===== src/rtl/cpu_pkg.sv =====
// Shared definitions for the core pipeline interlock.
// Register index width, register count, the mul/div latency and the
// state type of the mul/div sequencer.
package cpu_pkg;

    localparam int unsigned RW     = 5;
    localparam int unsigned NREG   = 32;
    localparam int unsigned MD_LAT = 4;

    typedef enum logic [1:0] {
        MD_IDLE,
        MD_BUSY,
        MD_WB
    } md_state_e;

endpackage


===== src/rtl/pipeline_interlock_if.sv =====
// Bundle between the core pipeline and the interlock controller.
// master : pipeline side, drives ID/EX decode info and receives stall/flush/mul-div controls.
// slave  : interlock side, the mirror image.
interface pipeline_interlock_if;
    import cpu_pkg::*;

    // ID stage
    logic          id_valid;
    logic [RW-1:0] id_rsa;
    logic          id_rsa_used;
    logic [RW-1:0] id_rsb;
    logic          id_rsb_used;
    logic [RW-1:0] id_rd;
    logic          id_is_muldiv;
    // EX stage
    logic          ex_legal;
    logic          ex_is_load;
    logic [RW-1:0] ex_rd;
    logic          ex_br_taken;
    // Controls back to the pipeline
    logic          stall_if;
    logic          stall_id;
    logic          bubble_ex;
    logic          flush_if;
    logic          flush_id;
    logic          md_issue;
    logic          md_busy;
    logic          md_wb_valid;
    logic [RW-1:0] md_wb_rd;

    modport master (
        output id_valid, id_rsa, id_rsa_used, id_rsb, id_rsb_used, id_rd, id_is_muldiv,
        output ex_legal, ex_is_load, ex_rd, ex_br_taken,
        input  stall_if, stall_id, bubble_ex, flush_if, flush_id,
        input  md_issue, md_busy, md_wb_valid, md_wb_rd
    );

    modport slave (
        input  id_valid, id_rsa, id_rsa_used, id_rsb, id_rsb_used, id_rd, id_is_muldiv,
        input  ex_legal, ex_is_load, ex_rd, ex_br_taken,
        output stall_if, stall_id, bubble_ex, flush_if, flush_id,
        output md_issue, md_busy, md_wb_valid, md_wb_rd
    );

endinterface


===== src/rtl/md_sequencer.sv =====
// Sequencer for the single shared mul/div unit.
// Tracks IDLE -> BUSY -> WB, counts down the latency, holds the writeback
// destination and keeps the pending-result scoreboard (one bit per register).
// Ports:
//   clk, rst        clock, asynchronous active-high reset
//   md_issue_i      mul/div accepted from ID this cycle
//   id_rd_i         destination of the issuing mul/div
//   state_o         current sequencer state
//   pending_o       per-register "result still in flight" flags, bit 0 always 0
//   md_busy_o       unit occupied (BUSY or WB)
//   md_wb_valid_o   one-cycle writeback strobe
//   md_wb_rd_o      writeback destination
module md_sequencer
    import cpu_pkg::*;
#(
    parameter int unsigned RW     = cpu_pkg::RW,
    parameter int unsigned NREG   = cpu_pkg::NREG,
    parameter int unsigned MD_LAT = cpu_pkg::MD_LAT
) (
    input  logic            clk,
    input  logic            rst,
    input  logic            md_issue_i,
    input  logic [RW-1:0]   id_rd_i,
    output md_state_e       state_o,
    output logic [NREG-1:0] pending_o,
    output logic            md_busy_o,
    output logic            md_wb_valid_o,
    output logic [RW-1:0]   md_wb_rd_o
);

    // Counter only ever holds MD_LAT-2 down to 0.
    localparam int unsigned CntW = (MD_LAT > 2) ? $clog2(MD_LAT - 1) : 1;

    md_state_e       state_q, state_d;
    logic [CntW-1:0] cnt_q, cnt_d;
    logic [RW-1:0]   wb_rd_q, wb_rd_d;
    logic [NREG-1:0] pending_q, pending_d;

    always_ff @(posedge clk or posedge rst) begin
        if (rst) begin
            state_q   <= MD_IDLE;
            cnt_q     <= '0;
            wb_rd_q   <= '0;
            pending_q <= '0;
        end else begin
            state_q   <= state_d;
            cnt_q     <= cnt_d;
            wb_rd_q   <= wb_rd_d;
            pending_q <= pending_d;
        end
    end

    always_comb begin
        state_d   = state_q;
        cnt_d     = cnt_q;
        wb_rd_d   = wb_rd_q;
        pending_d = pending_q;
        unique case (state_q)
            MD_IDLE: begin
                if (md_issue_i) begin
                    state_d = MD_BUSY;
                    cnt_d   = CntW'(MD_LAT - 2);
                    wb_rd_d = id_rd_i;
                    pending_d[id_rd_i] = 1'b1;
                end
            end
            MD_BUSY: begin
                if (cnt_q == '0) begin
                    state_d = MD_WB;
                end else begin
                    cnt_d = cnt_q - CntW'(1);
                end
            end
            MD_WB: begin
                // Issue is only possible from IDLE, so this clear never races a set.
                pending_d[wb_rd_q] = 1'b0;
                state_d = MD_IDLE;
            end
            default: state_d = MD_IDLE;
        endcase
        // r0 is hardwired zero and never has a result in flight.
        pending_d[0] = 1'b0;
    end

    assign state_o       = state_q;
    assign pending_o     = pending_q;
    assign md_busy_o     = (state_q != MD_IDLE);
    assign md_wb_valid_o = (state_q == MD_WB);
    assign md_wb_rd_o    = wb_rd_q;

endmodule


===== src/rtl/pipeline_interlock.sv =====
// Hazard/interlock controller for the 5-stage core.
// Handles what forwarding cannot: load-use, reads/writes of registers whose
// mul/div result is still in flight, and the mul/div unit being occupied.
// A taken branch in EX flushes IF/ID and takes priority over every stall.
// Ports:
//   clk, rst   clock, asynchronous active-high reset
//   bus        pipeline_interlock_if.slave: ID/EX info in; stall, flush,
//              bubble and mul/div issue/writeback controls out
module pipeline_interlock
    import cpu_pkg::*;
#(
    parameter int unsigned RW     = cpu_pkg::RW,
    parameter int unsigned NREG   = cpu_pkg::NREG,
    parameter int unsigned MD_LAT = cpu_pkg::MD_LAT
) (
    input  logic                  clk,
    input  logic                  rst,
    pipeline_interlock_if.slave   bus
);

    md_state_e       md_state;
    logic [NREG-1:0] pending;
    logic            md_busy;
    logic            md_wb_valid;
    logic [RW-1:0]   md_wb_rd;

    logic [RW-1:0]   rsa, rsb, id_rd, ex_rd;
    logic            src_a_ok, src_b_ok;
    logic            lu, raw, waw, strc, haz;
    logic            stall, flush, bubble, issue;

    assign rsa   = bus.id_rsa;
    assign rsb   = bus.id_rsb;
    assign id_rd = bus.id_rd;
    assign ex_rd = bus.ex_rd;

    // A source only counts if it is actually read and is not r0.
    assign src_a_ok = bus.id_rsa_used && (rsa != '0);
    assign src_b_ok = bus.id_rsb_used && (rsb != '0);

    assign lu   = bus.ex_legal && bus.ex_is_load && (ex_rd != '0) &&
                  ((src_a_ok && (rsa == ex_rd)) || (src_b_ok && (rsb == ex_rd)));
    assign raw  = (src_a_ok && pending[rsa]) || (src_b_ok && pending[rsb]);
    // A mul/div writing the same register is covered by strc instead.
    assign waw  = !bus.id_is_muldiv && (id_rd != '0) && pending[id_rd];
    assign strc = bus.id_is_muldiv && (md_state != MD_IDLE);
    assign haz  = bus.id_valid && (lu || raw || waw || strc);

    always_comb begin
        stall  = 1'b0;
        flush  = 1'b0;
        bubble = 1'b0;
        issue  = 1'b0;
        // Everything is forced quiet while reset is held.
        if (!rst) begin
            if (bus.ex_br_taken) begin
                flush  = 1'b1;
                bubble = 1'b1;
            end else if (haz) begin
                stall  = 1'b1;
                bubble = 1'b1;
            end
            issue = bus.id_valid && bus.id_is_muldiv && (md_state == MD_IDLE) &&
                    !haz && !bus.ex_br_taken;
        end
    end

    md_sequencer #(
        .RW     (RW),
        .NREG   (NREG),
        .MD_LAT (MD_LAT)
    ) u_seq (
        .clk           (clk),
        .rst           (rst),
        .md_issue_i    (issue),
        .id_rd_i       (id_rd),
        .state_o       (md_state),
        .pending_o     (pending),
        .md_busy_o     (md_busy),
        .md_wb_valid_o (md_wb_valid),
        .md_wb_rd_o    (md_wb_rd)
    );

    assign bus.stall_if    = stall;
    assign bus.stall_id    = stall;
    assign bus.bubble_ex   = bubble;
    assign bus.flush_if    = flush;
    assign bus.flush_id    = flush;
    assign bus.md_issue    = issue;
    assign bus.md_busy     = md_busy;
    assign bus.md_wb_valid = md_wb_valid;
    assign bus.md_wb_rd    = md_wb_rd;

endmodule


===== src/flat_wrapper.sv =====
// flat-port wrapper written by rule: the top's interface ports become plain ports
module pipeline_interlock_flat import cpu_pkg::*;
#(
    parameter int unsigned RW     = cpu_pkg::RW,
    parameter int unsigned NREG   = cpu_pkg::NREG,
    parameter int unsigned MD_LAT = cpu_pkg::MD_LAT
)
  (clk, rst, bus_id_valid, bus_id_rsa, bus_id_rsa_used, bus_id_rsb, bus_id_rsb_used, bus_id_rd, bus_id_is_muldiv, bus_ex_legal, bus_ex_is_load, bus_ex_rd, bus_ex_br_taken, bus_stall_if, bus_stall_id, bus_bubble_ex, bus_flush_if, bus_flush_id, bus_md_issue, bus_md_busy, bus_md_wb_valid, bus_md_wb_rd);
  pipeline_interlock_if bus_i ();
  input  logic clk;
  input  logic rst;
  input wire logic [$bits(bus_i.id_valid)-1:0] bus_id_valid;
  input wire logic [$bits(bus_i.id_rsa)-1:0] bus_id_rsa;
  input wire logic [$bits(bus_i.id_rsa_used)-1:0] bus_id_rsa_used;
  input wire logic [$bits(bus_i.id_rsb)-1:0] bus_id_rsb;
  input wire logic [$bits(bus_i.id_rsb_used)-1:0] bus_id_rsb_used;
  input wire logic [$bits(bus_i.id_rd)-1:0] bus_id_rd;
  input wire logic [$bits(bus_i.id_is_muldiv)-1:0] bus_id_is_muldiv;
  input wire logic [$bits(bus_i.ex_legal)-1:0] bus_ex_legal;
  input wire logic [$bits(bus_i.ex_is_load)-1:0] bus_ex_is_load;
  input wire logic [$bits(bus_i.ex_rd)-1:0] bus_ex_rd;
  input wire logic [$bits(bus_i.ex_br_taken)-1:0] bus_ex_br_taken;
  output wire logic [$bits(bus_i.stall_if)-1:0] bus_stall_if;
  output wire logic [$bits(bus_i.stall_id)-1:0] bus_stall_id;
  output wire logic [$bits(bus_i.bubble_ex)-1:0] bus_bubble_ex;
  output wire logic [$bits(bus_i.flush_if)-1:0] bus_flush_if;
  output wire logic [$bits(bus_i.flush_id)-1:0] bus_flush_id;
  output wire logic [$bits(bus_i.md_issue)-1:0] bus_md_issue;
  output wire logic [$bits(bus_i.md_busy)-1:0] bus_md_busy;
  output wire logic [$bits(bus_i.md_wb_valid)-1:0] bus_md_wb_valid;
  output wire logic [$bits(bus_i.md_wb_rd)-1:0] bus_md_wb_rd;
  assign bus_i.id_valid = bus_id_valid;
  assign bus_i.id_rsa = bus_id_rsa;
  assign bus_i.id_rsa_used = bus_id_rsa_used;
  assign bus_i.id_rsb = bus_id_rsb;
  assign bus_i.id_rsb_used = bus_id_rsb_used;
  assign bus_i.id_rd = bus_id_rd;
  assign bus_i.id_is_muldiv = bus_id_is_muldiv;
  assign bus_i.ex_legal = bus_ex_legal;
  assign bus_i.ex_is_load = bus_ex_is_load;
  assign bus_i.ex_rd = bus_ex_rd;
  assign bus_i.ex_br_taken = bus_ex_br_taken;
  assign bus_stall_if = bus_i.stall_if;
  assign bus_stall_id = bus_i.stall_id;
  assign bus_bubble_ex = bus_i.bubble_ex;
  assign bus_flush_if = bus_i.flush_if;
  assign bus_flush_id = bus_i.flush_id;
  assign bus_md_issue = bus_i.md_issue;
  assign bus_md_busy = bus_i.md_busy;
  assign bus_md_wb_valid = bus_i.md_wb_valid;
  assign bus_md_wb_rd = bus_i.md_wb_rd;
  pipeline_interlock #(.RW(RW), .NREG(NREG), .MD_LAT(MD_LAT)) u_core (.clk(clk), .rst(rst), .bus(bus_i));
endmodule

===== config.mk =====
export PLATFORM = ihp-sg13g2
export DESIGN_NAME = pipeline_interlock_flat
export DESIGN_NICKNAME = d
export VERILOG_FILES = /design/src/rtl/cpu_pkg.sv /design/src/rtl/pipeline_interlock_if.sv /design/src/rtl/md_sequencer.sv /design/src/rtl/pipeline_interlock.sv /design/src/flat_wrapper.sv
export SDC_FILE = /design/constraint.sdc
export NUM_CORES = 1
export LEC_CHECK = 0
export BUFFER_PORTS_ARGS = -buffer_cell sg13g2_buf_2
export CORE_MARGIN = 17
export CORE_UTILIZATION = 28
export DETAILED_ROUTE_END_ITERATION = 8
export GPL_TIMING_DRIVEN = 1
export PLACE_DENSITY_LB_ADDON = 0.15
export SLEW_MARGIN = 20
export SYNTH_ARGS = -nofsm -noshare
export SYNTH_HDL_FRONTEND = slang
export SYNTH_SLANG_ARGS = --single-unit

===== constraint.sdc =====
create_clock -name clk -period 2.2 [get_ports clk]
set_input_delay 0.33 -clock clk [delete_from_list [all_inputs] [get_ports clk]]
set_output_delay 0.33 -clock clk [all_outputs]
set_load 0.01 [all_outputs]

===== ihp-sg13g2_excerpts/config.mk =====
# From ihp-sg13g2/config.mk (excerpt)
# A value set with ?= is a default, which the design's own settings replace.
export DONT_USE_CELLS += \
sg13g2_lgcp_1 \
sg13g2_sighold \
sg13g2_slgcp_1 \
sg13g2_dfrbp_2
export MIN_ROUTING_LAYER    ?= Metal2
export MAX_ROUTING_LAYER    ?= Metal5

===== ihp-sg13g2_excerpts/tech.lef =====
# From ihp-sg13g2/lef/sg13g2_tech.lef (excerpt)
LAYER Metal1
  TYPE ROUTING ;
  DIRECTION HORIZONTAL ;
  PITCH 0.42 ;
  WIDTH 0.16 ;
END Metal1
LAYER Metal2
  TYPE ROUTING ;
  DIRECTION VERTICAL ;
  PITCH 0.48 ;
  WIDTH 0.20 ;
END Metal2
LAYER Metal3
  TYPE ROUTING ;
  DIRECTION HORIZONTAL ;
  PITCH 0.42 ;
  WIDTH 0.20 ;
END Metal3
LAYER Metal4
  TYPE ROUTING ;
  DIRECTION VERTICAL ;
  PITCH 0.48 ;
  WIDTH 0.20 ;
END Metal4
LAYER Metal5
  TYPE ROUTING ;
  DIRECTION HORIZONTAL ;
  PITCH 0.42 ;
  WIDTH 0.20 ;
END Metal5
# From ihp-sg13g2/lef/sg13g2_stdcell.lef (excerpt)
SITE CoreSite
  CLASS CORE ;
  SIZE 0.48 BY 3.78 ;
END CoreSite

===== ihp-sg13g2_excerpts/setRC.tcl =====
# From ihp-sg13g2/setRC.tcl (excerpt)
# Resistance in kohm and capacitance in pF, per um of wire. Final timing uses extracted values instead.
set_layer_rc -layer Metal2 -resistance 2.53519E-03 -capacitance 1.69121E-04
set_layer_rc -layer Metal3 -resistance 1.54329E-03 -capacitance 1.82832E-04
set_layer_rc -layer Metal4 -resistance 6.31424E-04 -capacitance 1.66454E-04
set_layer_rc -layer Metal5 -resistance 6.84051E-04 -capacitance 8.57431E-05
set_wire_rc -signal -resistance 2.07259E-03 -capacitance 1.73072E-04
set_wire_rc -clock -resistance 2.48603E-03 -capacitance 1.44812E-04

===== ihp-sg13g2_excerpts/cells.lib =====
/* An excerpt, not the whole library; the values are those that the flow read. It holds, for a
   selection of cell families, the type with the most instances after synthesis of run 1. It also
   covers part of the worst setup path after layout of run 1. Delay tables are given for some arcs
   of that path, cut to the rows and columns near its slews and loads. Where several tables fit an
   arc's edges, the slowest sets its delay; tables that set no delay on this path are left out.
   Everything else is left out. */
/* ihp-sg13g2/lib/sg13g2_stdcell_typ_1p20V_25C.lib */
library (sg13g2_stdcell_typ_1p20V_25C) {
  delay_model : table_lookup;
  capacitive_load_unit (1,pf);
  leakage_power_unit : "1pW";
  time_unit : "1ns";
  voltage_unit : "1V";
  input_threshold_pct_fall : 50;
  input_threshold_pct_rise : 50;
  nom_temperature : 25;
  nom_voltage : 1.2;
  output_threshold_pct_fall : 50;
  output_threshold_pct_rise : 50;
  slew_lower_threshold_pct_fall : 20;
  slew_lower_threshold_pct_rise : 20;
  slew_upper_threshold_pct_fall : 80;
  slew_upper_threshold_pct_rise : 80;
  operating_conditions (sg13g2_stdcell_typ_1p20V_25C) {
    process : 1;
    temperature : 25;
    voltage : 1.2;
  }
  lu_table_template (TIMING_DELAY_7x7ds1) {
    variable_1 : input_net_transition;
    variable_2 : total_output_net_capacitance;
  }
  cell (sg13g2_a221oi_1) {
    area : 14.5152;
    pin (Y) {
      direction : "output";
      function : "!((A1*A2)+(B1*B2)+C1)";
      timing () {
        related_pin : "A1";
        timing_sense : negative_unate;
        timing_type : combinational;
        when : "(A2 * B1 * !B2 * !C1)";
        cell_rise (TIMING_DELAY_7x7ds1) {
          index_1 ("0.0186, 0.0966");
          index_2 ("0.001, 0.0234, 0.039");
          values ( \
            "0.10679, 0.30735, 0.444921", \
            "0.135137, 0.3378, 0.475713" \
          );
        }
      }
    }
    pin (A1) {
      direction : "input";
      capacitance : 0.00296655;
    }
    pin (A2) {
      direction : "input";
      capacitance : 0.00300247;
    }
    pin (B1) {
      direction : "input";
      capacitance : 0.00292453;
    }
    pin (B2) {
      direction : "input";
      capacitance : 0.00302059;
    }
    pin (C1) {
      direction : "input";
      capacitance : 0.0028559;
    }
  }
  cell (sg13g2_buf_1) {
    area : 7.2576;
    pin (X) {
      direction : "output";
      function : "A";
      timing () {
        related_pin : "A";
        timing_sense : positive_unate;
        timing_type : combinational;
        cell_rise (TIMING_DELAY_7x7ds1) {
          index_1 ("0.0966, 0.174, 0.3294");
          index_2 ("0.001, 0.0234, 0.039, 0.0648");
          values ( \
            "0.0829743, 0.149228, 0.192875, 0.26469", \
            "0.103788, 0.170779, 0.214343, 0.286279", \
            "0.132908, 0.202704, 0.246186, 0.317797" \
          );
        }
      }
    }
    pin (A) {
      direction : "input";
      capacitance : 0.00226339;
    }
  }
  cell (sg13g2_dfrbpq_1) {
    area : 48.9888;
    cell_leakage_power : 510.516;
    pin (Q) {
      direction : "output";
      function : "IQ";
    }
    pin (CLK) {
      direction : "input";
      capacitance : 0.00276968;
    }
    pin (D) {
      direction : "input";
      capacitance : 0.00141962;
    }
    pin (RESET_B) {
      direction : "input";
      capacitance : 0.00508666;
    }
    ff (IQ,IQN) {
      clear : "RESET_B'";
      clocked_on : "CLK";
      next_state : "D";
    }
  }
  cell (sg13g2_inv_1) {
    area : 5.4432;
    cell_leakage_power : 63.0032;
    pin (Y) {
      direction : "output";
      function : "!(A)";
      timing () {
        related_pin : "A";
        timing_sense : negative_unate;
        timing_type : combinational;
        cell_rise (TIMING_DELAY_7x7ds1) {
          index_1 ("0.0966, 0.174, 0.3294");
          index_2 ("0.001, 0.0234");
          values ( \
            "0.0398334, 0.127379", \
            "0.0494593, 0.16103", \
            "0.06145, 0.213087" \
          );
        }
      }
    }
    pin (A) {
      direction : "input";
      capacitance : 0.00286745;
    }
  }
  cell (sg13g2_mux2_1) {
    area : 18.144;
    pin (X) {
      direction : "output";
      function : "(!S*A0)+(S*A1)";
      timing () {
        related_pin : "S";
        timing_sense : negative_unate;
        timing_type : combinational;
        when : "(A0 * !A1)";
        cell_fall (TIMING_DELAY_7x7ds1) {
          index_1 ("0.0966, 0.174");
          index_2 ("0.001, 0.0234, 0.039");
          values ( \
            "0.171992, 0.237997, 0.274246", \
            "0.193266, 0.259153, 0.295551" \
          );
        }
      }
    }
    pin (A0) {
      direction : "input";
      capacitance : 0.00278055;
    }
    pin (A1) {
      direction : "input";
      capacitance : 0.00288461;
    }
    pin (S) {
      direction : "input";
      capacitance : 0.00505031;
    }
  }
  cell (sg13g2_nand2_1) {
    area : 7.2576;
    cell_leakage_power : 81.2456;
    pin (Y) {
      direction : "output";
      function : "!(A*B)";
    }
    pin (A) {
      direction : "input";
      capacitance : 0.00288593;
    }
    pin (B) {
      direction : "input";
      capacitance : 0.00297812;
    }
  }
  cell (sg13g2_o21ai_1) {
    area : 9.072;
    cell_leakage_power : 126.64;
    pin (Y) {
      direction : "output";
      function : "!((A1+A2)*B1)";
    }
    pin (A1) {
      direction : "input";
      capacitance : 0.00337155;
    }
    pin (A2) {
      direction : "input";
      capacitance : 0.0033406;
    }
    pin (B1) {
      direction : "input";
      capacitance : 0.00320963;
    }
  }
}

* Word level (Yosys, flattened, before mapping) *
Index checks and enable logic that the tools add are counted.

cells by class
  multiply operators = 0
  shifts and indexed selects = 0
  multiplexer cells = 26
  order comparisons = 6
  eq/ne operators = 7
  add/sub/neg operators = 1
  bitwise operators = 3
  reduce and logical (&&, ||, !) cells = 40
  div/mod/pow operators = 0

operators by type and width
  kind                   count
  $pmux W32 S2           1
  $and A32 B32 Y32       1
  $mux W32               1
  $not A32 Y32           1
  $or A32 B32 Y32        1
  $lt A5 B6 Y1 const B   4
  $reduce_bool A5 Y1     4
  $logic_and A1 B1 Y1    19
  $bmux W1 S5            3
  $mux W1                13
  $demux W1 S5           2
  $eq A5 B5 Y1           2
  $ge A5 B1 Y1 const B   2
  $mux W2                4
  $pmux W2 S2            2
  $ne A2 B2 Y1 const B   3
  $reduce_and A2 Y1      3
  $reduce_bool A2 Y1     3
  $logic_or A1 B1 Y1     5
  $logic_not A2 Y1       2
  $logic_not A1 Y1       3
  $reduce_and A3 Y1      1
  $eq A2 B1 Y1 const B   1
  $eq A2 B2 Y1 const B   1
  $sub A2 B1 Y2 const B  1

storage, ports and cells
  bits in registers = 40
  bits in writable memories = 0
  logic and storage cells = 87
  memories kept = 0
  bits in latches = 0
  ROM bits = 0
  output and inout port bits = 13
  input bits = 29

* Depth between registers and ports, before layout *
Gate-level depths: netlist of run 1.

  depth after elaboration = 15
  depth in mapped cells = 10
  mapped depth without buffers = 7

* By module *
From an unflattened synthesis of run 1, not the netlist that was laid out.

unflattened totals
  cell total of the unflattened synthesis = 327
  area total of the unflattened synthesis = 5537.4 sq um

by module, submodules not included
  module              sequential area each (sq um)  area each (sq um)  times used  cells each
  md_sequencer        1959.6                        3559.8             1           208
  pipeline_interlock  0.0                           1977.6             1           119

* Worst setup path after synthesis of run 1 *
OpenSTA, ideal clock, no wires.

  path kind = input to output
  start point = in bus_id_rsb[1]
  end point = out bus_stall_if
  buffers on the path = 3
  slack = 398 ps
  arrival time = 1472 ps
  data required time = 1870 ps
  cell stages on the path = 10
  cell sequence = buf_16 -> mux4_1 -> mux2_1 -> and2_1 -> or3_1 -> a221oi_1 -> buf_2 -> and2_1 -> a21oi_1 -> buf_1

between the ends
  longest elaborated chain between the ends = 12
  elaborated cells on any way between the ends = 17
  classes of those cells = eq/ne: 1; mux: 5; reduce/logical: 11

RTL lines
  element                                                              RTL line                  text
  start, declared                                                      flat_wrapper.sv:15        input wire logic [$bits(bus_i.id_rsb)-1:0] bus_id_rsb;
  parallel branches: the longest is 5 deep, another holds $bmux W1 S5  n/a
  $logic_or A1 B1 Y1 * (3 in series)                                   pipeline_interlock.sv:47  assign haz = bus.id_valid && (lu || raw || waw || strc);
  $logic_and A1 B1 Y1 *                                                pipeline_interlock.sv:47
  $mux W1 *                                                            pipeline_interlock.sv:59  end else if (haz) begin
  $mux W1 *                                                            pipeline_interlock.sv:56  if (bus.ex_br_taken) begin
  $mux W1 *                                                            pipeline_interlock.sv:55  if (!rst) begin
  end, declared                                                        flat_wrapper.sv:23        output wire logic [$bits(bus_i.stall_if)-1:0] bus_stall_if;

Mark *: on every way between the ends. The select of a mux whose other input is x is not followed.

* Final worst setup path of run 1 *
  start point = in bus_id_rsb[0]
  end point = out bus_md_issue

between the ends
  longest elaborated chain between the ends = 13
  elaborated cells on any way between the ends = 18
  classes of those cells = eq/ne: 1; mux: 3; reduce/logical: 14

RTL lines
  element                                                              RTL line                  text
  parallel branches: the longest is 5 deep, another holds $bmux W1 S5  n/a
  $logic_or A1 B1 Y1 * (3 in series)                                   pipeline_interlock.sv:47
  $logic_and A1 B1 Y1 *                                                pipeline_interlock.sv:47
  $logic_not A1 Y1 *                                                   pipeline_interlock.sv:64  !haz && !bus.ex_br_taken;
  $logic_and A1 B1 Y1 *                                                pipeline_interlock.sv:63  issue = bus.id_valid && bus.id_is_muldiv && (md_state == MD_IDLE) &&
  $logic_and A1 B1 Y1 *                                                pipeline_interlock.sv:64
  $mux W1 *                                                            pipeline_interlock.sv:55
  end, declared                                                        flat_wrapper.sv:28        output wire logic [$bits(bus_i.md_issue)-1:0] bus_md_issue;

Marks and branches as above.

* Use of the excerpt's cells after synthesis of run 1 *
cells by type
  cell              count  area of all instances (sq um)
  inv_1             42     228.6
  dfrbpq_1          40     1959.6
  o21ai_1           28     254.0
  nand2_1           23     166.9
  mux2_1            16     290.3
  a221oi_1          12     174.2
  buf_1             12     87.1
  other types (24)  163    2231.2
  all cells         336    5391.9

* Slew, load and delay along the final worst setup path of run 1 *
Loads are pin plus wire capacitance. Wire resistance can move a delay away from a plain table lookup.

start of the path
  path kind = input to output
  input arrival = 0.3300 ns

arc by arc
  cell      arc      edges         wire delay to the input (ns)  input transition (ns)  load capacitance (pF)  arc delay (ns)  output arrival (ns)
  buf_2     A to X   rise to rise  0.0000                        0.0001                 0.0630                 0.1386          0.4687
  buf_1     A to X   rise to rise  0.0014                        0.1346                 0.0273                 0.1706          0.6406
  mux2_1    S to X   rise to fall  0.0002                        0.1176                 0.0069                 0.1952          0.8360
  nand2_1   B to Y   fall to rise  0.0001                        0.0459                 0.0042                 0.0455          0.8817
  a221oi_1  B1 to Y  rise to fall  0.0000                        0.0408                 0.0039                 0.0673          0.9490
  or3_1     C to X   fall to fall  0.0000                        0.0793                 0.0046                 0.1470          1.0960
  a221oi_1  A1 to Y  fall to rise  0.0000                        0.0384                 0.0034                 0.1351          1.2311
  buf_2     A to X   rise to rise  0.0000                        0.1109                 0.0367                 0.1531          1.3843
  nand3b_1  C to Y   rise to fall  0.0011                        0.0851                 0.0174                 0.1844          1.5697
  inv_1     A to Y   fall to rise  0.0004                        0.1841                 0.0033                 0.0620          1.6321
  buf_2     A to X   rise to rise  0.0000                        0.0499                 0.0151                 0.0926          1.7248

at the end point
  arrival time = 1.7250 ns
  data required time = 1.8700 ns
  slack = 0.1450 ns

==> impl_metrics.csv, run 1 <==
group,metric,value,unit
sta,period_needed,2050,ps
sta,setup_tns,0,ps
clocking,cts_root_buffer,"buf_4",
drt,drcViolationCount,0,
synthesis,synth.most_common_cell,"inv_1",
drt,detail_route.wl_per_cell,35.5,µm
floorplanning,core_area,18800,µm²
finish,num-nets-final,422,
clocking,cts.sinks,40,
global_routing,grtUsageTotal,6.39,%
finish,area_delta_synth_final,8.65,%
global_routing,antenna_found_initial,0,
floorplanning,dieHeight,173,µm
clocking,postCtsResizedCells,0,
place,portBuffers,41,
pwr,p_per_area,320,nW/µm²
critical_path,worst_setup_path_end_kind,"primary output",
synthesis,netlist_area,5390,µm²
drt,vias,2695,
finish,drive_above_1_share,13.6,%
drt,via_per_inst,6.89,
drt,drtAntennaViolNets,0,
critical_path,start_kind,"input port",
place,dp.final_hpwl,11000,µm
critical_path,r2r_start,"u_core.u_seq.pending_o[12]",
synthesis,syn_nets,365,
global_routing,grt_pass1_vias,2871,
run_status,status,"finished clean",
clocking,ctsHoldBuffers,0,
critical_path,crit_type,"input port to primary output",
sta,timing.slew.headroom,72.4,%
floorplanning,initial_core_util,28.7,%
clocking,cts_buffers,9,
min_path,whs_path_depth,1,
sta,drv_fanout,0,
critical_path,arrival,1720,ps
global_routing,grt_start_max_net_pins,9,
pwr,power_leakage,824,nW
sta,holdWs,291,ps
critical_path,required,1870,ps
global_routing,grt_pass1_wl,20800,µm
synthesis,yosys_most_used_dff,"dfrbpq_1",
floorplanning,io_pins,42,
sta,period_share,93.4,%
floorplanning,die_x,173,µm
synthesis,synth_top_area_share,36.3,%
synthesis,synth_top_area_cell,"dfrbpq_1",
synthesis,ys_warn_count,1,
drt,routed_wl,13900,µm
finish,antennaDiodeCount,0,
critical_path,r2r_cells,9,
sta,tightest_slew,691,ps
clocking,htreeDepth,3,
critical_path,r2r_setup_slack,450,ps
sta,rsz0062_at_grt,"no",
synthesis,synthCells,336,
critical_path,worstReg2RegEnd,"u_core.u_seq.md_wb_rd_o[0]",
pwr,vdd_drop_max,2240,µV
sta,fmax,487,MHz
drt,drt_pre_antenna_iters,4,
synthesis,synth_area_per_cell,16.0,µm²
floorplanning,rows,36,
clocking,clk_latency,230,ps
synthesis,yosys-top-cells-count,"42 x inv_1, 40 x dfrbpq_1, 28 x o21ai_1",
synthesis,ys_seq_elements,40,
clocking,post_cts.repair.setup_buffers,0,
min_path,hp-class,"flip-flop to flip-flop",
floorplanning,n_tap_cell,0,
min_path,min_to,"u_core.u_seq.state_o[1]",
clocking,cts_tree,"built",
clocking,clk_path_buf_depth,2,
critical_path,critPathMaxFanout,7,
sta,setup_viol,0,
sta,skew,6.56,ps
synthesis,ys_seq_area_share,36.3,%
place,place_congestion,0.478,
sta,hold_violations,0,
synthesis,synth_area_leaders,"dfrbpq_1 36%, mux4_1 14%, mux2_1 5.4%",
clocking,cts.clk_slew.worst_paths,40,ps
drt,drt-initial-drc-count,141,
job,maxCapViolations,0,
finish,utilization,31.1,%
sta,slew_viol_final,0,
global_routing,grt-ovfl-total,0,
min_path,hp-start,"u_core.u_seq.cnt_q[1]",
synthesis,synth_cell_types,31,
floorplanning,die_area,29900,µm²
==> worst max path at each step <==
stage | depth (start not counted) | slack (ps) | startpoint | to
floorplan | 10 | 400 | bus_id_rsb[1] | bus_stall_if
global placement | 11 | 120 | bus_id_rsb[0] | u_core.u_seq.md_wb_rd_o[2]
detailed placement | 11 | 100 | bus_id_rsb[0] | u_core.u_seq.md_wb_rd_o[0]
CTS | 11 | 100 | bus_id_rsb[0] | bus_md_issue
global route | 11 | 40 | bus_id_rsb[0] | bus_md_issue
finish | 11 | 150 | bus_id_rsb[0] | bus_md_issue
==> cell type report <==
type,count,area (µm²)
fillers,1286,13000
clock buffers,9,131
repair buffers,70,593
flip-flops and latches,40,1960
multi-input cells,230,2950
inverters,42,229
==> critical path: stages <==
cell	delay, ps
buf_2	140
buf_1	170
mux2_1	200
nand2_1	50
a221oi_1	70
or3_1	150
a221oi_1	140
buf_2	150
nand3b_1	180
inv_1	60
buf_2	90
==> cell families (layout without fill, tap and decap cells) <==
family / after synthesis / in the layout / synth area share (%)
buffers and inverters: 66 / 121 / 9.02
AOI/OAI and AO/OA: 63 / 63 / 12.3
DFF: 40 / 40 / 36.3
xor gates and xnor gates: 10 / 10 / 2.69
muxes: 36 / 36 / 19.5
and+or+nand+nor: 121 / 121 / 20.1
==> layer usage <==
metal | wire [µm] | track usage, %
Metal4 | 190 | 0.153
Metal3 | 7000 | 11.2
Metal5 | 12 | 0
Metal2 | 6690 | 14.5
==> stage by stage <==
| step | cells | power (W) | area (µm²) | worst slack (ps) |
|---|---|---|---|---|
| 6_report | 391 | 0.00187 | 5860 | 145 |
| 5_1_grt | 391 | 0.00196 | 5860 | 43.8 |
| 4_1_cts | 391 | 0.00188 | 5860 | 104 |
| 3_5_place_dp | 382 | 0.00156 | 5730 | 97.5 |
| 3_3_place_gp | 382 | 0.00156 | 5730 | 124 |
| 2_1_floorplan | 336 | 0.00140 | 5390 | 398 |
==> placed cells by master, fill, tap and decap left out, types with 15 or more instances in the layout <==
| cell | synthesis | final |
|---|---|---|
| inv_1 | 42 | 42 |
| nand2_1 | 23 | 23 |
| mux4_1 | 20 | 20 |
| o21ai_1 | 28 | 28 |
| nor2_1 | 19 | 19 |
| buf_2 | 8 | 43 |
| dfrbpq_1 | 40 | 40 |
| nor2b_1 | 16 | 16 |
| nand3_1 | 15 | 15 |
| buf_1 | 12 | 26 |
| mux2_1 | 16 | 16 |
==> state kept, by name, indices dropped and copies added, names as in the netlist <==
signal,count
u_core.u_seq.cnt_q,2
u_core.u_seq.state_o,2
u_core.u_seq.md_wb_rd_o,5
u_core.u_seq.pending_o,31
==> power by group <==
group / total (W) / switching, W / internal, W
Sequential: 0.00114 / 0.0000827 / 0.00106
Combinational: 0.000409 / 0.000218 / 0.000191
Clock: 0.000324 / 0.000173 / 0.000150
Total: 0.00187 / 0.000474 / 0.00140
(Power assumes the default switching activity.)
==> inputs of run 2 (changes only) <==
--- a/config.mk
+++ b/config.mk
@@ -11,6 +11,7 @@
 export DETAILED_ROUTE_END_ITERATION = 8
 export GPL_TIMING_DRIVEN = 1
 export PLACE_DENSITY_LB_ADDON = 0.15
+export SETUP_SLACK_MARGIN = 0.3
 export SLEW_MARGIN = 20
 export SYNTH_ARGS = -nofsm -noshare
 export SYNTH_HDL_FRONTEND = slang
==> impl_metrics.csv, run 2 (synthesis gave the netlist of run 1 again) <==
group,metric,value,unit
sta,rsz0062_at_grt,"yes",
min_path,min_to,"u_core.u_seq.state_o[1]",
clocking,cts_tree,"built",
pwr,power.switching,0.000478,W
place,place_congestion,0.478,
clocking,clk_latency,230,ps
global_routing,gr-usage-metal4,0.138,%
pwr,vdd_drop_max,2330,µV
clocking,cts.clk_slew.worst_paths,40,ps
critical_path,r2r_start,"u_core.u_seq.pending_o[15]",
job,maxCapViolations,0,
min_path,whs_path_depth,1,
pwr,p_sw_share,25.2,%
floorplanning,n_tap_cell,0,
global_routing,grt_pass1_wl,21000,µm
clocking,clk_path_buf_depth,2,
pwr,power_leakage,812,nW
floorplanning,core_area,18800,µm²
pwr,total_power,0.00190,W
finish,fillers,1289,
critical_path,crit_type,"input port to primary output",
drt,drt_pre_antenna_iters,4,
pwr,power_frac_clock,17.1,%
critical_path,max_stage_delay,210,ps
global_routing,grtUsageTotal,6.44,%
drt,vias,2763,
sta,timing.slew.headroom,73.7,%
floorplanning,rows,36,
floorplanning,die_area,29900,µm²
floorplanning,die_x,173,µm
global_routing,grtUsagemetal2,14.7,%
critical_path,cp_num_buf_inv,5,
critical_path,critPathMaxFanout,7,
finish,num-nets-final,437,
critical_path,arrival,1580,ps
sta,drv_fanout,0,
run_status,status,"finished clean",
clocking,cts_buffers,9,
critical_path,path_cells,"buf_8, buf_1, or4_1, o21ai_1, or4_1, a21oi_1, a221oi_1, buf_2, buf_1, and2_2, o21ai_1, buf_2",
min_path,hp-start,"u_core.u_seq.cnt_q[1]",
global_routing,top_usage_layer,"Metal2",
sta,holdWs,291,ps
pwr,p_int,0.00142,W
sta,setup_tns,0,ps
sta,period_share,86.8,%
clocking,cts.sinks,40,
drt,via_per_inst,6.81,
critical_path,worstReg2RegEnd,"u_core.u_seq.pending_o[23]",
drt,drt-initial-drc-count,142,
finish,largest_reg_flops,31,
finish,multi_input_area,2960,µm²
place,dp.cells,382,
critical_path,r2r_cells,11,
sta,hold_violations,0,
critical_path,required,1870,ps
critical_path,cpMaxStageDelayCell,"or4_1",
floorplanning,io_pins,42,
drt,routed_wl,14100,µm
place,place_ws,97.5,ps
global_routing,grt_start_max_net_pins,9,
critical_path,path_delay_family,"buffers and inverters",
pwr,p_seq_share,60.2,%
global_routing,grt-ovfl-total,0,
sta,finalWorstSetupSlack,290,ps
place,portBuffers,41,
pwr,p_per_area,311,nW/µm²
critical_path,r2r_setup_slack,400,ps
finish,final_cells,406,
finish,drive_above_1_share,19.7,%
critical_path,crit_path_start,"bus_id_rsb[1]",
drt,drtAntennaViolNets,0,
sta,tightest_slew,660,ps
place,dp.final_hpwl,11000,µm
clocking,cts_root_buffer,"buf_4",
drt,detail_route.wl_per_cell,34.6,µm
finish,layout_commonest_cell,"buf_2",
critical_path,worst_setup_path_end_kind,"primary output",
sta,slew_viol_final,0,
sta,fmax,523,MHz
global_routing,grt_pass1_vias,2896,
sta,setup_viol,0,
critical_path,start_kind,"input port",
drt,drcViolationCount,0,
pwr,combPwrFrac,22.7,%
finish,area_delta_synth_final,13.0,%
sta,period_needed,1910,ps
min_path,hp-class,"flip-flop to flip-flop",
clocking,htreeDepth,3,
finish,antennaDiodeCount,0,
global_routing,antenna_found_initial,0,
floorplanning,initial_core_util,28.7,%
global_routing,metal3_usage,11.3,%
finish,final_cell_mix,"43 x buf_2, 42 x inv_1, 36 x buf_1",
sta,skew,4.25,ps
floorplanning,dieHeight,173,µm
finish,regArea,1990,µm²
-- run 2: how the worst max path moves through the flow --
stage                                 end  slack, ps  cells after the start
6_report                    bus_bubble_ex        290                     12
5_1_grt                      bus_md_issue        190                      9
4_1_cts                      bus_md_issue        300                      9
3_5_place_dp   u_core.u_seq.md_wb_rd_o[0]        100                     11
3_3_place_gp   u_core.u_seq.md_wb_rd_o[2]        120                     11
2_1_floorplan                bus_stall_if        400                     10
-- run 2: through the flow --
step	area (µm²)	utilization [%]
floorplan	5390	-
global placement	5730	30.4
detailed placement	5730	30.4
CTS	5940	31.6
global route	6090	32.4
finish	6090	32.4
-- run 2: layer usage --
metal	wire, µm	part of all wire (%)
Metal2	6550	47
Metal3	7060	50
Metal4	429	3.1
Metal5	19	0.14
-- run 2: final cells by class --
type | instances | area share [%]
clock buffer | 9 | 2.14
inverter | 42 | 3.75
multi-input combinational | 230 | 48.5
sequential | 40 | 32.7
timing repair buffer | 85 | 12.9
-- run 2: power by group through the flow --
stage	combinational [W]	sequential, W	clock, W
floorplan	0.000273	0.00113	0
global placement	0.000410	0.00115	0
detailed placement	0.000410	0.00115	0
CTS	0.000420	0.00114	0.000328
global route	0.000476	0.00115	0.000357
finish	0.000430	0.00114	0.000325
-- run 2: what timing repair did --
action                     4_1_cts  5_1_grt
pin swaps                        2        6
resized for setup               19       18
setup buffers                    2       13
hold buffers                     0        0
setup endpoints to repair        4       13
==> inputs of run 3 (changes only) <==
==> constraint.sdc (replaced) <==
create_clock -name clk -period 2.2 [get_ports clk]
set_input_delay 0.44 -clock clk [delete_from_list [all_inputs] [get_ports clk]]
set_output_delay 0.44 -clock clk [all_outputs]
set_load 0.01 [all_outputs]
==> impl_metrics.csv, run 3 (synthesis gave the netlist of run 1 again) <==
group,metric,value,unit
critical_path,start_kind,"input port",
sta,fmax,481,MHz
finish,utilization,32.9,%
drt,routed_wl,13900,µm
floorplanning,core_area,18800,µm²
drt,via_per_inst,6.79,
clocking,clk_path_buf_depth,2,
critical_path,required,1760,ps
finish,layout_commonest_cell,"buf_2",
clocking,clk_latency,230,ps
drt,vias,2764,
place,dp.final_hpwl,11100,µm
floorplanning,die_area,29900,µm²
drt,drtAntennaViolNets,0,
drt,metal4WireLength,237,µm
clocking,cts.sinks,40,
sta,holdWs,288,ps
clocking,cts_buffers,9,
finish,largest_reg_flops,31,
pwr,vdd_drop_max,2160,µV
floorplanning,n_tap_cell,0,
drt,dr_wl_metal3,7120,µm
finish,area_delta_synth_final,14.7,%
critical_path,timing.critical_path.to,"bus_md_issue",
global_routing,grtUsageTotal,6.54,%
drt,drt-initial-drc-count,196,
sta,tightest_slew,624,ps
sta,slew_viol_final,0,
place,place_congestion,0.499,
critical_path,cpMostUsedCell,"buf_2",
place,place_ws,-38.8,ps
clocking,cts_tree,"built",
min_path,hp-class,"flip-flop to flip-flop",
pwr,p_per_area,307,nW/µm²
critical_path,r2r_start,"u_core.u_seq.pending_o[13]",
floorplanning,initial_core_util,28.7,%
run_status,status,"finished clean",
clocking,cts.clk_slew.worst_paths,40,ps
sta,rsz0062_at_grt,"yes",
critical_path,r2r_cells,10,
finish,num-nets-final,438,
floorplanning,die_x,173,µm
sta,drv_fanout,0,
floorplanning,dieHeight,173,µm
critical_path,worst_setup_path_end_kind,"primary output",
critical_path,cpMaxStageDelayCell,"or4_1",
global_routing,grt_pass1_wl,21400,µm
critical_path,crit_type,"input port to primary output",
job,maxCapViolations,0,
floorplanning,io_pins,42,
sta,skew,7.86,ps
sta,period_needed,2080,ps
floorplanning,rows,36,
drt,detail_route.wl_per_cell,34.2,µm
sta,finalWorstSetupSlack,123,ps
sta,setup_viol,0,
finish,final_cell_mix,"42 x buf_2, 41 x inv_1, 39 x dfrbpq_1",
drt,drt-metal2-wl,6490,µm
global_routing,grt-ovfl-total,0,
critical_path,worstReg2RegEnd,"u_core.u_seq.pending_o[19]",
place,portBuffers,41,
clocking,htreeDepth,3,
pwr,power_leakage,817,nW
finish,multi_input_area,2960,µm²
critical_path,max_stage_delay,200,ps
clocking,cts_root_buffer,"buf_4",
drt,drcViolationCount,0,
sta,timing.slew.headroom,75.1,%
critical_path,path_cells,"buf_16, buf_2, or4_1, o21ai_1, buf_1, a21oi_1, a221oi_1, buf_2, nand3b_1, buf_4, inv_4, buf_8",
sta,period_share,94.4,%
critical_path,r2r_setup_slack,410,ps
critical_path,arrival,1640,ps
finish,fillers,1256,
finish,drive_above_1_share,17.0,%
global_routing,antenna_found_initial,0,
finish,regArea,1960,µm²
global_routing,grt_start_max_net_pins,9,
critical_path,crit_path_start,"bus_id_rsb[1]",
sta,hold_violations,0,
global_routing,grt_pass1_vias,2926,
drt,drt_pre_antenna_iters,4,
sta,setup_tns,0,ps
critical_path,critPathMaxFanout,6,
finish,antennaDiodeCount,0,
[run 3: cell types whose count changed in the layout (fill, tap and decap cells not counted), moves of 2 or more]
cell,change
and2_1,+2
and2_2,-2
buf_1,-6
buf_4,+5
buf_8,+2
dfrbpq_1,+17
dfrbpq_2,-17
[run 3: power by group]
part | total (W) | switching, W | internal (W)
sequential | 0.00114 | 0.0000784 | 0.00106
combinational | 0.000438 | 0.000223 | 0.000214
clock | 0.000324 | 0.000173 | 0.000150
[run 3: worst min-delay path by stage]
| stage | from | end | slack, ps | cells past startpoint |
|---|---|---|---|---|
| CTS | u_core.u_seq.cnt_q[1] | u_core.u_seq.state_o[1] | 290 | 1 |
| floorplan | u_core.u_seq.cnt_q[1] | u_core.u_seq.state_o[1] | 260 | 1 |
| global placement | u_core.u_seq.cnt_q[1] | u_core.u_seq.state_o[1] | 280 | 1 |
| global route | u_core.u_seq.cnt_q[1] | u_core.u_seq.state_o[1] | 310 | 1 |
| finish | u_core.u_seq.cnt_q[1] | u_core.u_seq.state_o[1] | 290 | 1 |
| detailed placement | u_core.u_seq.cnt_q[1] | u_core.u_seq.state_o[1] | 270 | 1 |
[run 3: per-stage QoR]
step           power, W  area, µm²  cells
3_5_place_dp    0.00157       5880    393
4_1_cts         0.00190       6120    403
5_1_grt         0.00199       6190    407
2_1_floorplan   0.00140       5400    336
3_3_place_gp    0.00157       5880    393
6_report        0.00190       6190    407
[run 3: final cells by class]
class                           instances  share of cell area [%]
Inverter                               42                    3.78
Timing Repair Buffer                   86                    14.5
Clock buffer                            9                    2.11
Sequential cell                        40                    31.7
Multi-Input combinational cell        230                    47.9
[run 3: timing repair]
item / 4_1_cts / 5_1_grt
setup buffers: 1 / 4
resized for setup: 14 / 5
cloned: 0 / 0
endpoints found under the setup margin: 27 / 16
hold buffers: 0 / 0
pin swaps: 7 / 5
[run 3: per-layer routing]
metal,global-route usage (%),share of wire [%]
Metal2,14.6,47
Metal4,0.230,1.7
Metal5,0,0.47
Metal3,11.6,51
[run 3: worst max-delay path, delay by kind of cell]
| kind | cells | cell delay (ps) |
|---|---|---|
| buffers and inverters | 7 | 590 |
| AO/OA/AOI/OAI | 3 | 320 |
| AND/OR/NAND/NOR | 2 | 300 |
